`src/rtl/hr_bridge_fifo.sv`:
```
// First-word-fall-through flit queue between a ring stop and the HRbridge transfer path.
// The head flit is read combinationally; bfull_o is registered from next-cycle occupancy.
module hr_bridge_fifo #(
    parameter int DATA_W      = 144,
    parameter int DEPTH       = 8,
    parameter int FULL_MARGIN = 1
) (
    input  logic                    clk,
    input  logic                    rst,
    input  logic [DATA_W-1:0]       data_i,
    input  logic                    enQ_i,
    input  logic                    deQ_i,
    output logic [DATA_W-1:0]       data_o,
    output logic                    empty_o,
    output logic                    bfull_o,
    output logic [$clog2(DEPTH):0]  count_o,
    output logic                    ovf_o,
    output logic                    udf_o
);
    localparam int AW = $clog2(DEPTH);
    localparam int CW = AW + 1;
    localparam logic [CW-1:0] DEPTH_C = CW'(DEPTH);
    localparam logic [CW-1:0] FULL_TH = CW'(DEPTH - FULL_MARGIN);
    localparam logic [CW-1:0] CNT_ONE = CW'(1);
    localparam logic [AW-1:0] PTR_ONE = AW'(1);

    logic [DATA_W-1:0] mem [DEPTH];
    logic [AW-1:0]     rp;
    logic [AW-1:0]     wp;
    logic [CW-1:0]     cnt;
    logic [CW-1:0]     cnt_next;
    logic              acc_enq;
    logic              acc_deq;

    // A full queue still takes a flit when the head leaves in the same cycle.
    always_comb begin
        acc_deq  = deQ_i && (cnt != '0);
        acc_enq  = enQ_i && ((cnt != DEPTH_C) || acc_deq);
        cnt_next = cnt;
        if (acc_enq && !acc_deq) begin
            cnt_next = cnt + CNT_ONE;
        end else if (!acc_enq && acc_deq) begin
            cnt_next = cnt - CNT_ONE;
        end
    end

    always_ff @(posedge clk) begin
        if (rst) begin
            rp      <= '0;
            wp      <= '0;
            cnt     <= '0;
            bfull_o <= 1'b0;
            ovf_o   <= 1'b0;
            udf_o   <= 1'b0;
        end else begin
            if (acc_enq) begin
                wp <= wp + PTR_ONE;
            end
            if (acc_deq) begin
                rp <= rp + PTR_ONE;
            end
            cnt     <= cnt_next;
            bfull_o <= (cnt_next >= FULL_TH);
            ovf_o   <= ovf_o | (enQ_i && !acc_enq);
            udf_o   <= udf_o | (deQ_i && (cnt == '0));
        end
    end

    // Storage carries no reset; validity is tracked by cnt alone.
    always_ff @(posedge clk) begin
        if (acc_enq && !rst) begin
            mem[wp] <= data_i;
        end
    end

    assign data_o  = (cnt == '0) ? '0 : mem[rp];
    assign empty_o = (cnt == '0);
    assign count_o = cnt;

endmodule

```
`config.mk`:
```
export PLATFORM = asap7
export DESIGN_NAME = hr_bridge_fifo
export DESIGN_NICKNAME = d
export VERILOG_FILES = /design/src/rtl/hr_bridge_fifo.sv
export SDC_FILE = /design/constraint.sdc
export NUM_CORES = 1
export LEC_CHECK = 0
export BUFFER_PORTS_ARGS = -buffer_cell BUFx4_ASAP7_75t_R
export CELL_PAD_IN_SITES_DETAIL_PLACEMENT = 0
export CELL_PAD_IN_SITES_GLOBAL_PLACEMENT = 1
export CORE_ASPECT_RATIO = 1.25
export CORE_MARGIN = 0.5
export CORE_UTILIZATION = 44
export CORNER = TC
export CTS_CLUSTER_SIZE = 25
export DETAILED_ROUTE_END_ITERATION = 7
export PLACE_DENSITY = 0.79
export SKIP_CTS_REPAIR_TIMING = 1
export SLEW_MARGIN = 20
export SYNTH_ARGS = -nofsm -noshare
export SYNTH_HDL_FRONTEND = slang
export SYNTH_SLANG_ARGS = --single-unit
export TNS_END_PERCENT = 10
```
`constraint.sdc`:
```
# times in ps, capacitances in fF
create_clock -name clk -period 259 [get_ports clk]
set_input_delay 38.85 -clock clk [delete_from_list [all_inputs] [get_ports clk]]
set_output_delay 38.85 -clock clk [all_outputs]
set_load 2 [all_outputs]
```
==> impl_metrics.env, run 1 <==
export IMPL_rows=173
export IMPL_dp_slack_ps=-91.14
export IMPL_die_w_um=38.61
export IMPL_setup_viol=1308
export IMPL_syn_to_final_growth_pct=13.60
export IMPL_dp_hpwl_mm=11.04
export IMPL_cp_data_arrival_time_ps=417
export IMPL_finalClockSkew_ps=13.13
export IMPL_cts_buffers=61
export IMPL_power_density_nw_per_um2=22800
export IMPL_synth_warnings=1
export IMPL_drt_wl_total_mm=16.87
export IMPL_worstPathMaxFanout=59
export IMPL_cts_sinks=1168
export IMPL_final_cell_mix="1164 x DFFHQNx1, 1156 x AO21x1, 1140 x NOR2x1"
export IMPL_grt_pass1_vias=46779
export IMPL_cp_slowest_stage_delay_ps=76
export IMPL_cp_slowest_cell="DFFHQNx3"
export IMPL_setup_ws_ps=-196.7
export IMPL_synth_seq_cells=1168
export IMPL_grt_max_degree=67
export IMPL_leakage_uw=0.8450
export IMPL_finish_net_count=6830
export IMPL_crit_family="buffers and inverters"
export IMPL_diodes=0
export IMPL_clock_root_buffer="BUFx16f"
export IMPL_drive_gt1_share_pct=25.17
export IMPL_die_area_um2=1853
export IMPL_violations="setup timing"
export IMPL_critPathKind="reg2out"
export IMPL_cts_tree="done"
export IMPL_clockBufferDepth=3
export IMPL_yosysSeqAreaShare_pct=43.79
export IMPL_start_util_pct=44.37
export IMPL_vias=52601
export IMPL_firstDrtPassIters=5
export IMPL_grt_overflow_total=0
export IMPL_period_needed_ps=455.7
export IMPL_hold_violations=0
export IMPL_vias_per_cell=7.339
export IMPL_numPortBuffers=299
export IMPL_h_tree_depth=2
export IMPL_worst_ep_required_time_ps=220
export IMPL_tightest_slew_ps=93.88
export IMPL_drc_errors=0
export IMPL_hold_ws_ps=10.75
export IMPL_grt_use_total_pct=10.54
export IMPL_layout_commonest_cell="DFFHQNx1"
export IMPL_slew_viol_final=0
export IMPL_cp_end_kind="primary output"
export IMPL_max_freq_ghz=2.194
export IMPL_grt_pass1_wl_mm=25.29
export IMPL_wl_per_cell_um=2.354
export IMPL_path_cells="BUFx10, BUFx16f, OA211x2, OR3x1, AND3x4, BUFx4"
export IMPL_min_delay_path_class="in2reg"
export IMPL_top_level_ports=300
export IMPL_rsz0062_at_grt="true"
export IMPL_coreArea_um2=1753
export IMPL_cp_num_buf_inv=3
export IMPL_fin_crit_sh_pct=175.9
export IMPL_slew_headroom_pct=70.66
export IMPL_syn_area_per_cell_um2=0.1253
export IMPL_clk_pin_slew_ps=22
export IMPL_die_h_um=48.01
export IMPL_netlist_area_um2=777.8
export IMPL_synth_cell_types=28
export IMPL_drtIter0Drc=1245
export IMPL_place_congestion=0.5419
export IMPL_antenna_left=0
export IMPL_syn_num_nets=6357
export IMPL_synth_cells=6209
export IMPL_clk_latency_ps=100
export IMPL_outcome="finished, violations left"
export IMPL_maxCapViolations=0
export IMPL_critPathLaunchType="flop"
export IMPL_ir_worst_vdd_v=0.01356
Yosys cell counts (all sizes together):
cell | count | area, um2
XNOR2 | 4 | 0.6415
DFFHQN | 1168 | 340.6
OA211 | 580 | 67.65
OR4 | 4 | 0.4082
AO21 | 1156 | 101.1
AND2 | 7 | 0.6124
NOR2 | 1154 | 101.0
NAND3 | 2 | 0.4520
OAI21 | 1 | 0.1166
AND4 | 2 | 0.2041
BUF | 498 | 47.50
NAND2 | 580 | 50.74
NOR3 | 2 | 0.3208
AND3 | 152 | 13.30
AOI211 | 1 | 0.1750
AO221 | 1 | 0.1458
OR3 | 294 | 25.72
AOI21 | 3 | 0.3499
OR2 | 2 | 0.1750
OA21 | 4 | 0.4082
INV | 592 | 25.91
XOR2 | 2 | 0.3208
power by group:
group,internal (uW),switching (uW)
combinational,3900,2810
clock,2790,1930
sequential,7680,1030
total,14400,5770
tightest hold or removal path, cell delays in order:
cell,delay (ps)
BUFx2,15
BUFx4,24
BUFx2,26
AO21x1,24
flip-flops by register name, summed over array words and instances (netlist names), named ones only:
name / flops
udf_o: 1
ovf_o: 1
count_o: 4
rp: 3
mem: 1152
bfull_o: 1
wp: 3
logic make-up (layout without fill, tap and decap cells):
family | after synthesis | after routing | synth area share [%]
buffers and inverters | 1090 | 1615 | 9.438
AOI/OAI and AO/OA | 1746 | 1746 | 21.85
xor gates and xnor gates | 6 | 6 | 0.1237
and+or+nand+nor | 2199 | 2199 | 24.80
DFF | 1168 | 1168 | 43.79
final timing paths:
path / start / to / slack (ps) / cells past startpoint
max: flop / data_o[131] / -197 / 6
min: data_i[17] / mem[5][17]$_DFFE_PP_ / 11 / 4
min reg2reg: ovf_o$_SDFF_PP0_ / ovf_o$_SDFF_PP0_ / 71 / 2
max reg2reg: count_o[2]$_SDFF_PP0_ / mem[3][54]$_DFFE_PP_ / -71 / 7
per-layer routing:
metal / track usage (%) / wire length (um) / share of wire (%)
M7: 0 / 2 / 0.012
M6: 0 / 0 / 0
M5: 2.036 / 368 / 2.2
M4: 2.031 / 1278 / 7.6
M3: 21.87 / 8324 / 49
M2: 25.35 / 6894 / 41
per-stage QoR:
stage               setup TNS [ps]  utilization [%]  instance area (um2)  instances  power, uW
finish                      -76013            50.40                883.6       7167      20140
global route                -84663            50.40                883.6       7167      20750
CTS                         -76329            49.05                859.9       6872      20100
detailed placement          -45763            47.05                824.8       6757      15470
global placement            -45258            47.05                824.8       6757      15430
floorplan                   -29247                -                799.6       6209      14400
final cells by class:
type,count,area [um2]
Multi-Input combinational cell,3951,370.5
Timing Repair Buffer,908,98.63
Clock inverter,21,2.989
Tap cell,433,12.63
Fill cell,8702,869.4
Clock buffer,94,32.12
Inverter,592,26.05
Sequential cell,1168,340.7
Power figures use the tool's default switching activity.
==> inputs of run 2 (changes only) <==
--- a/config.mk
+++ b/config.mk
@@ -15,6 +15,7 @@
 export CTS_CLUSTER_SIZE = 25
 export DETAILED_ROUTE_END_ITERATION = 7
 export PLACE_DENSITY = 0.79
+export RECOVER_POWER = 100
 export SKIP_CTS_REPAIR_TIMING = 1
 export SLEW_MARGIN = 20
 export SYNTH_ARGS = -nofsm -noshare
==> impl_metrics.env, run 2 (synthesis gave the netlist of run 1 again) <==
export IMPL_outcome="finished, violations left"
export IMPL_violations="setup timing"
export IMPL_setup_viol=1308
export IMPL_drive_gt1_share_pct=25.16
export IMPL_cp_slowest_stage_delay_ps=76
export IMPL_rsz0062_at_grt="true"
export IMPL_clk_latency_ps=100
export IMPL_worstHoldPathCells=4
export IMPL_intPower_uw=14370
export IMPL_rows=173
export IMPL_cts_tree="done"
export IMPL_maxCapViolations=0
export IMPL_cts_buffers=61
export IMPL_die_w_um=38.61
export IMPL_tightest_slew_ps=93.81
export IMPL_h_tree_depth=2
export IMPL_power_density_nw_per_um2=22800
export IMPL_worst_ep_required_time_ps=220
export IMPL_vias_per_cell=7.340
export IMPL_top_level_ports=300
export IMPL_slew_headroom_pct=70.68
export IMPL_critPathKind="reg2out"
export IMPL_regMostFlops="mem"
export IMPL_p_sw_uw=5769
export IMPL_path_cells="BUFx10, BUFx16f, OA211x2, OR3x1, AND3x4, BUFx4"
export IMPL_setup_ws_ps=-196.9
export IMPL_switching_share_pct=28.64
export IMPL_diodes=0
export IMPL_wl_per_cell_um=2.353
export IMPL_cts_sinks=1168
export IMPL_grt_use_total_pct=10.54
export IMPL_fin_crit_sh_pct=176.0
export IMPL_cp_slowest_cell="DFFHQNx3"
export IMPL_slew_viol_final=0
export IMPL_final_cell_mix="1164 x DFFHQNx1, 1156 x AO21x1, 1140 x NOR2x1"
export IMPL_dp_hpwl_mm=11.04
export IMPL_place_inst=6757
export IMPL_drc_errors=0
export IMPL_largest_reg_flops=1152
export IMPL_critPathLaunchType="flop"
export IMPL_stdcell_count=7167
export IMPL_grt_pass1_wl_mm=25.29
export IMPL_grt_pass1_vias=46779
export IMPL_die_h_um=48.01
export IMPL_min_delay_path_class="in2reg"
export IMPL_pwr_share_seq_pct=43.3
export IMPL_finish_net_count=6830
export IMPL_drt_wl_total_mm=16.87
export IMPL_layout_commonest_cell="DFFHQNx1"
export IMPL_period_needed_ps=455.9
export IMPL_dp_slack_ps=-91.14
export IMPL_firstDrtPassIters=5
export IMPL_hold_violations=0
export IMPL_start_util_pct=44.37
export IMPL_fillers=8706
export IMPL_clock_root_buffer="BUFx16f"
export IMPL_die_area_um2=1853
export IMPL_clk_pin_slew_ps=17
export IMPL_cp_data_arrival_time_ps=417
export IMPL_grt_overflow_total=0
export IMPL_ir_worst_vdd_v=0.01356
export IMPL_syn_to_final_growth_pct=13.57
export IMPL_max_freq_ghz=2.194
export IMPL_worstRegToRegCells=7
export IMPL_power_frac_clock_pct=23.5
export IMPL_numPortBuffers=299
export IMPL_cp_end_kind="primary output"
export IMPL_finalClockSkew_ps=13.13
export IMPL_worstPathMaxFanout=59
export IMPL_comb_power_share_pct=33.3
export IMPL_coreArea_um2=1753
export IMPL_grt_max_degree=67
export IMPL_antenna_left=0
export IMPL_drtIter0Drc=1256
export IMPL_clockBufferDepth=3
export IMPL_leakage_uw=0.8447
export IMPL_place_congestion=0.5419
export IMPL_vias=52606
[run 2: changes by cell type in the layout (fill, tap and decap cells not counted)]
cell | before | now
BUFx2 | 298 | 302
BUFx3 | 124 | 120
NAND3x1 | 1 | 2
NAND3x2 | 1 | 0
[run 2: per-layer routing]
layer  routed length (um)  vias up  share of wire (%)  track usage, %
M7                      2        -              0.012               0
M6                      0        2                  0               0
M5                    367        2                2.2           2.036
M4                   1275      259                7.6           2.031
M3                   8320     2077                 49           21.87
M2                   6901    28942                 41           25.35
M1                      -    21324                  -               -
[run 2: worst max-delay path, delay by kind of cell (launching register included)]
family	cells	cell delay [ps]
AO/OA/AOI/OAI	1	49
buffers and inverters	3	102
flip-flops	1	76
AND/OR/NAND/NOR	2	57
[run 2: power by group through the flow]
stage | sequential, uW | combinational (uW) | clock (uW)
floorplan | 8810 | 5580 | 0
global placement | 8900 | 6530 | 0
detailed placement | 8900 | 6560 | 0
CTS | 8730 | 6600 | 4770
global route | 8790 | 7030 | 4930
finish | 8710 | 6700 | 4720
[run 2: metrics by stage]
step                setup TNS [ps]  instance area [um2]  utilization [%]  hold WS [ps]  total power [uW]
detailed placement          -45763                824.8            47.05         53.99             15470
global route                -88056                883.4            50.39         2.113             20750
global placement            -45258                824.8            47.05         53.91             15430
CTS                         -76329                859.9            49.05        -45.13             20100
finish                      -78953                883.4            50.39         10.46             20140
floorplan                   -29247                799.6                -         46.30             14400
[run 2: layout make-up]
type | count | area [um2] | share of cell area (%)
Clock buffer | 94 | 32.12 | 3.636
Inverter | 592 | 26.05 | 2.949
Sequential cell | 1168 | 340.7 | 38.57
Clock inverter | 21 | 2.989 | 0.3383
Tap cell | 433 | 12.63 | 1.429
Multi-Input combinational cell | 3951 | 370.3 | 41.92
Timing Repair Buffer | 908 | 98.58 | 11.16
[run 2: worst paths after layout]
check | startpoint | to | slack [ps]
hold reg to reg | ovf_o$_SDFF_PP0_ | ovf_o$_SDFF_PP0_ | 71
setup / recovery | flop | data_o[131] | -197
hold / removal | deQ_i | udf_o$_SDFF_PP0_ | 10
setup reg to reg | count_o[2]$_SDFF_PP0_ | mem[3][54]$_DFFE_PP_ | -74
==> inputs of run 3 (changes only) <==
--- a/config.mk
+++ b/config.mk
@@ -21,4 +21,3 @@
 export SYNTH_ARGS = -nofsm -noshare
 export SYNTH_HDL_FRONTEND = slang
 export SYNTH_SLANG_ARGS = --single-unit
-export TNS_END_PERCENT = 10
==> impl_metrics.env, run 3 (synthesis gave the netlist of run 1 again) <==
export IMPL_cp_slowest_cell="DFFHQNx3"
export IMPL_setup_ws_ps=-196.5
export IMPL_slew_headroom_pct=62.99
export IMPL_numPortBuffers=299
export IMPL_clockBufferDepth=3
export IMPL_die_h_um=48.01
export IMPL_ir_worst_vdd_v=0.01405
export IMPL_worstPathMaxFanout=50
export IMPL_syn_to_final_growth_pct=14.31
export IMPL_drtIter0Drc=1281
export IMPL_cts_sinks=1168
export IMPL_fin_crit_sh_pct=175.9
export IMPL_tightest_slew_ps=118.4
export IMPL_seq_area_um2=340.7
export IMPL_largest_reg_flops=1152
export IMPL_dp_hpwl_mm=11.13
export IMPL_leakage_uw=0.8547
export IMPL_clk_pin_slew_ps=16
export IMPL_cts_buffers=61
export IMPL_setup_tns_final_ps=-78575
export IMPL_critPathLaunchType="flop"
export IMPL_antenna_left=0
export IMPL_worstHoldPathCells=4
export IMPL_h_tree_depth=2
export IMPL_grt_overflow_total=0
export IMPL_drc_errors=0
export IMPL_firstDrtPassIters=4
export IMPL_cp_data_arrival_time_ps=417
export IMPL_multi_input_area_um2=370.6
export IMPL_slew_viol_final=0
export IMPL_grt_max_degree=59
export IMPL_gr_usage_m4_pct=2.159
export IMPL_hold_violations=0
export IMPL_drive_gt1_share_pct=25.91
export IMPL_regMostFlops="mem"
export IMPL_coreArea_um2=1753
export IMPL_setup_viol=1304
export IMPL_place_congestion=0.5464
export IMPL_final_cell_mix="1164 x DFFHQNx1, 1156 x AO21x1, 1140 x NOR2x1"
export IMPL_cp_end_kind="primary output"
export IMPL_layout_commonest_cell="DFFHQNx1"
export IMPL_maxCapViolations=0
export IMPL_power_density_nw_per_um2=22760
export IMPL_top_usage_layer="M2"
export IMPL_grt_use_total_pct=10.54
export IMPL_place_inst=6813
export IMPL_vias=53366
export IMPL_critPathKind="reg2out"
export IMPL_min_delay_path_class="in2reg"
export IMPL_outcome="finished, violations left"
export IMPL_cts_tree="done"
export IMPL_stdcell_count=7226
export IMPL_finish_net_count=6892
export IMPL_rrSetupSlack_ps=-75
export IMPL_rows=173
export IMPL_grt_pass1_wl_mm=25.28
export IMPL_fillers=8714
export IMPL_rsz0062_at_grt="true"
export IMPL_path_cells="BUFx12f, BUFx12f, OA211x2, OR3x1, AND3x4, BUFx4"
export IMPL_clk_latency_ps=98
export IMPL_period_needed_ps=455.5
export IMPL_violations="setup timing"
export IMPL_finalClockSkew_ps=11.65
export IMPL_max_freq_ghz=2.196
export IMPL_path_common_cell="BUFx12f"
export IMPL_grt_util_m3_pct=21.93
export IMPL_vias_per_cell=7.385
export IMPL_die_area_um2=1853
export IMPL_hold_ws_ps=10.25
export IMPL_grt_pass1_vias=46621
export IMPL_diodes=0
export IMPL_drt_wl_total_mm=17.00
export IMPL_cp_slowest_stage_delay_ps=81
export IMPL_die_w_um=38.61
export IMPL_wl_per_cell_um=2.352
export IMPL_worst_ep_required_time_ps=220
export IMPL_worstRegToRegCells=7
export IMPL_clock_root_buffer="BUFx16f"
export IMPL_start_util_pct=44.37
export IMPL_use_m2_pct=25.07
export IMPL_top_level_ports=300
run 3: area by class of cell:
cell class                 count  share of cell area, %
multi-input combinational   3951                  41.68
timing repair buffer         970                  11.72
clock buffer                  92                  3.581
clock inverter                20                 0.3493
inverter                     592                  2.929
tap                          433                  1.420
sequential                  1168                  38.32
run 3: worst paths after layout:
path / start / to
max: flop / data_o[85]
min: rst / wp[2]$_SDFFE_PP0P_
max reg2reg: count_o[2]$_SDFF_PP0_ / mem[7][82]$_DFFE_PP_
min reg2reg: rp[2]$_SDFFE_PP0P_ / flop
run 3: worst max-delay path, delay by kind of cell, from the launching register on:
kind | cells | cell delay (ps)
flops | 1 | 81
simple gates | 2 | 59
compound gates | 1 | 54
buf+inv | 3 | 86
run 3: per-stage QoR:
| stage | util, % | power (uW) | instance area, um2 | worst slack (ps) |
|---|---|---|---|---|
| 2_1_floorplan | - | 14400 | 799.6 | -25.58 |
| 3_3_place_gp | 47.24 | 15470 | 828.0 | -85.10 |
| 3_5_place_dp | 47.24 | 15500 | 828.0 | -86.22 |
| 4_1_cts | 49.23 | 20120 | 863.0 | -206.9 |
| 5_1_grt | 50.72 | 20830 | 889.1 | -210.0 |
| 6_report | 50.72 | 20240 | 889.1 | -196.5 |
run 3: layer usage:
metal | part of all wire [%] | wire length [um]
M2 | 40 | 6842
M3 | 49 | 8399
M4 | 8.0 | 1364
M5 | 2.3 | 390
M6 | 0 | 0
M7 | 0 | 0
run 3: report_power, final:
group	leakage (uW)	switching, uW	total (uW)	internal [uW]
sequential	0.260	1030	8710	7680
combinational	0.541	2830	6820	3990
clock	0.0536	1930	4710	2780
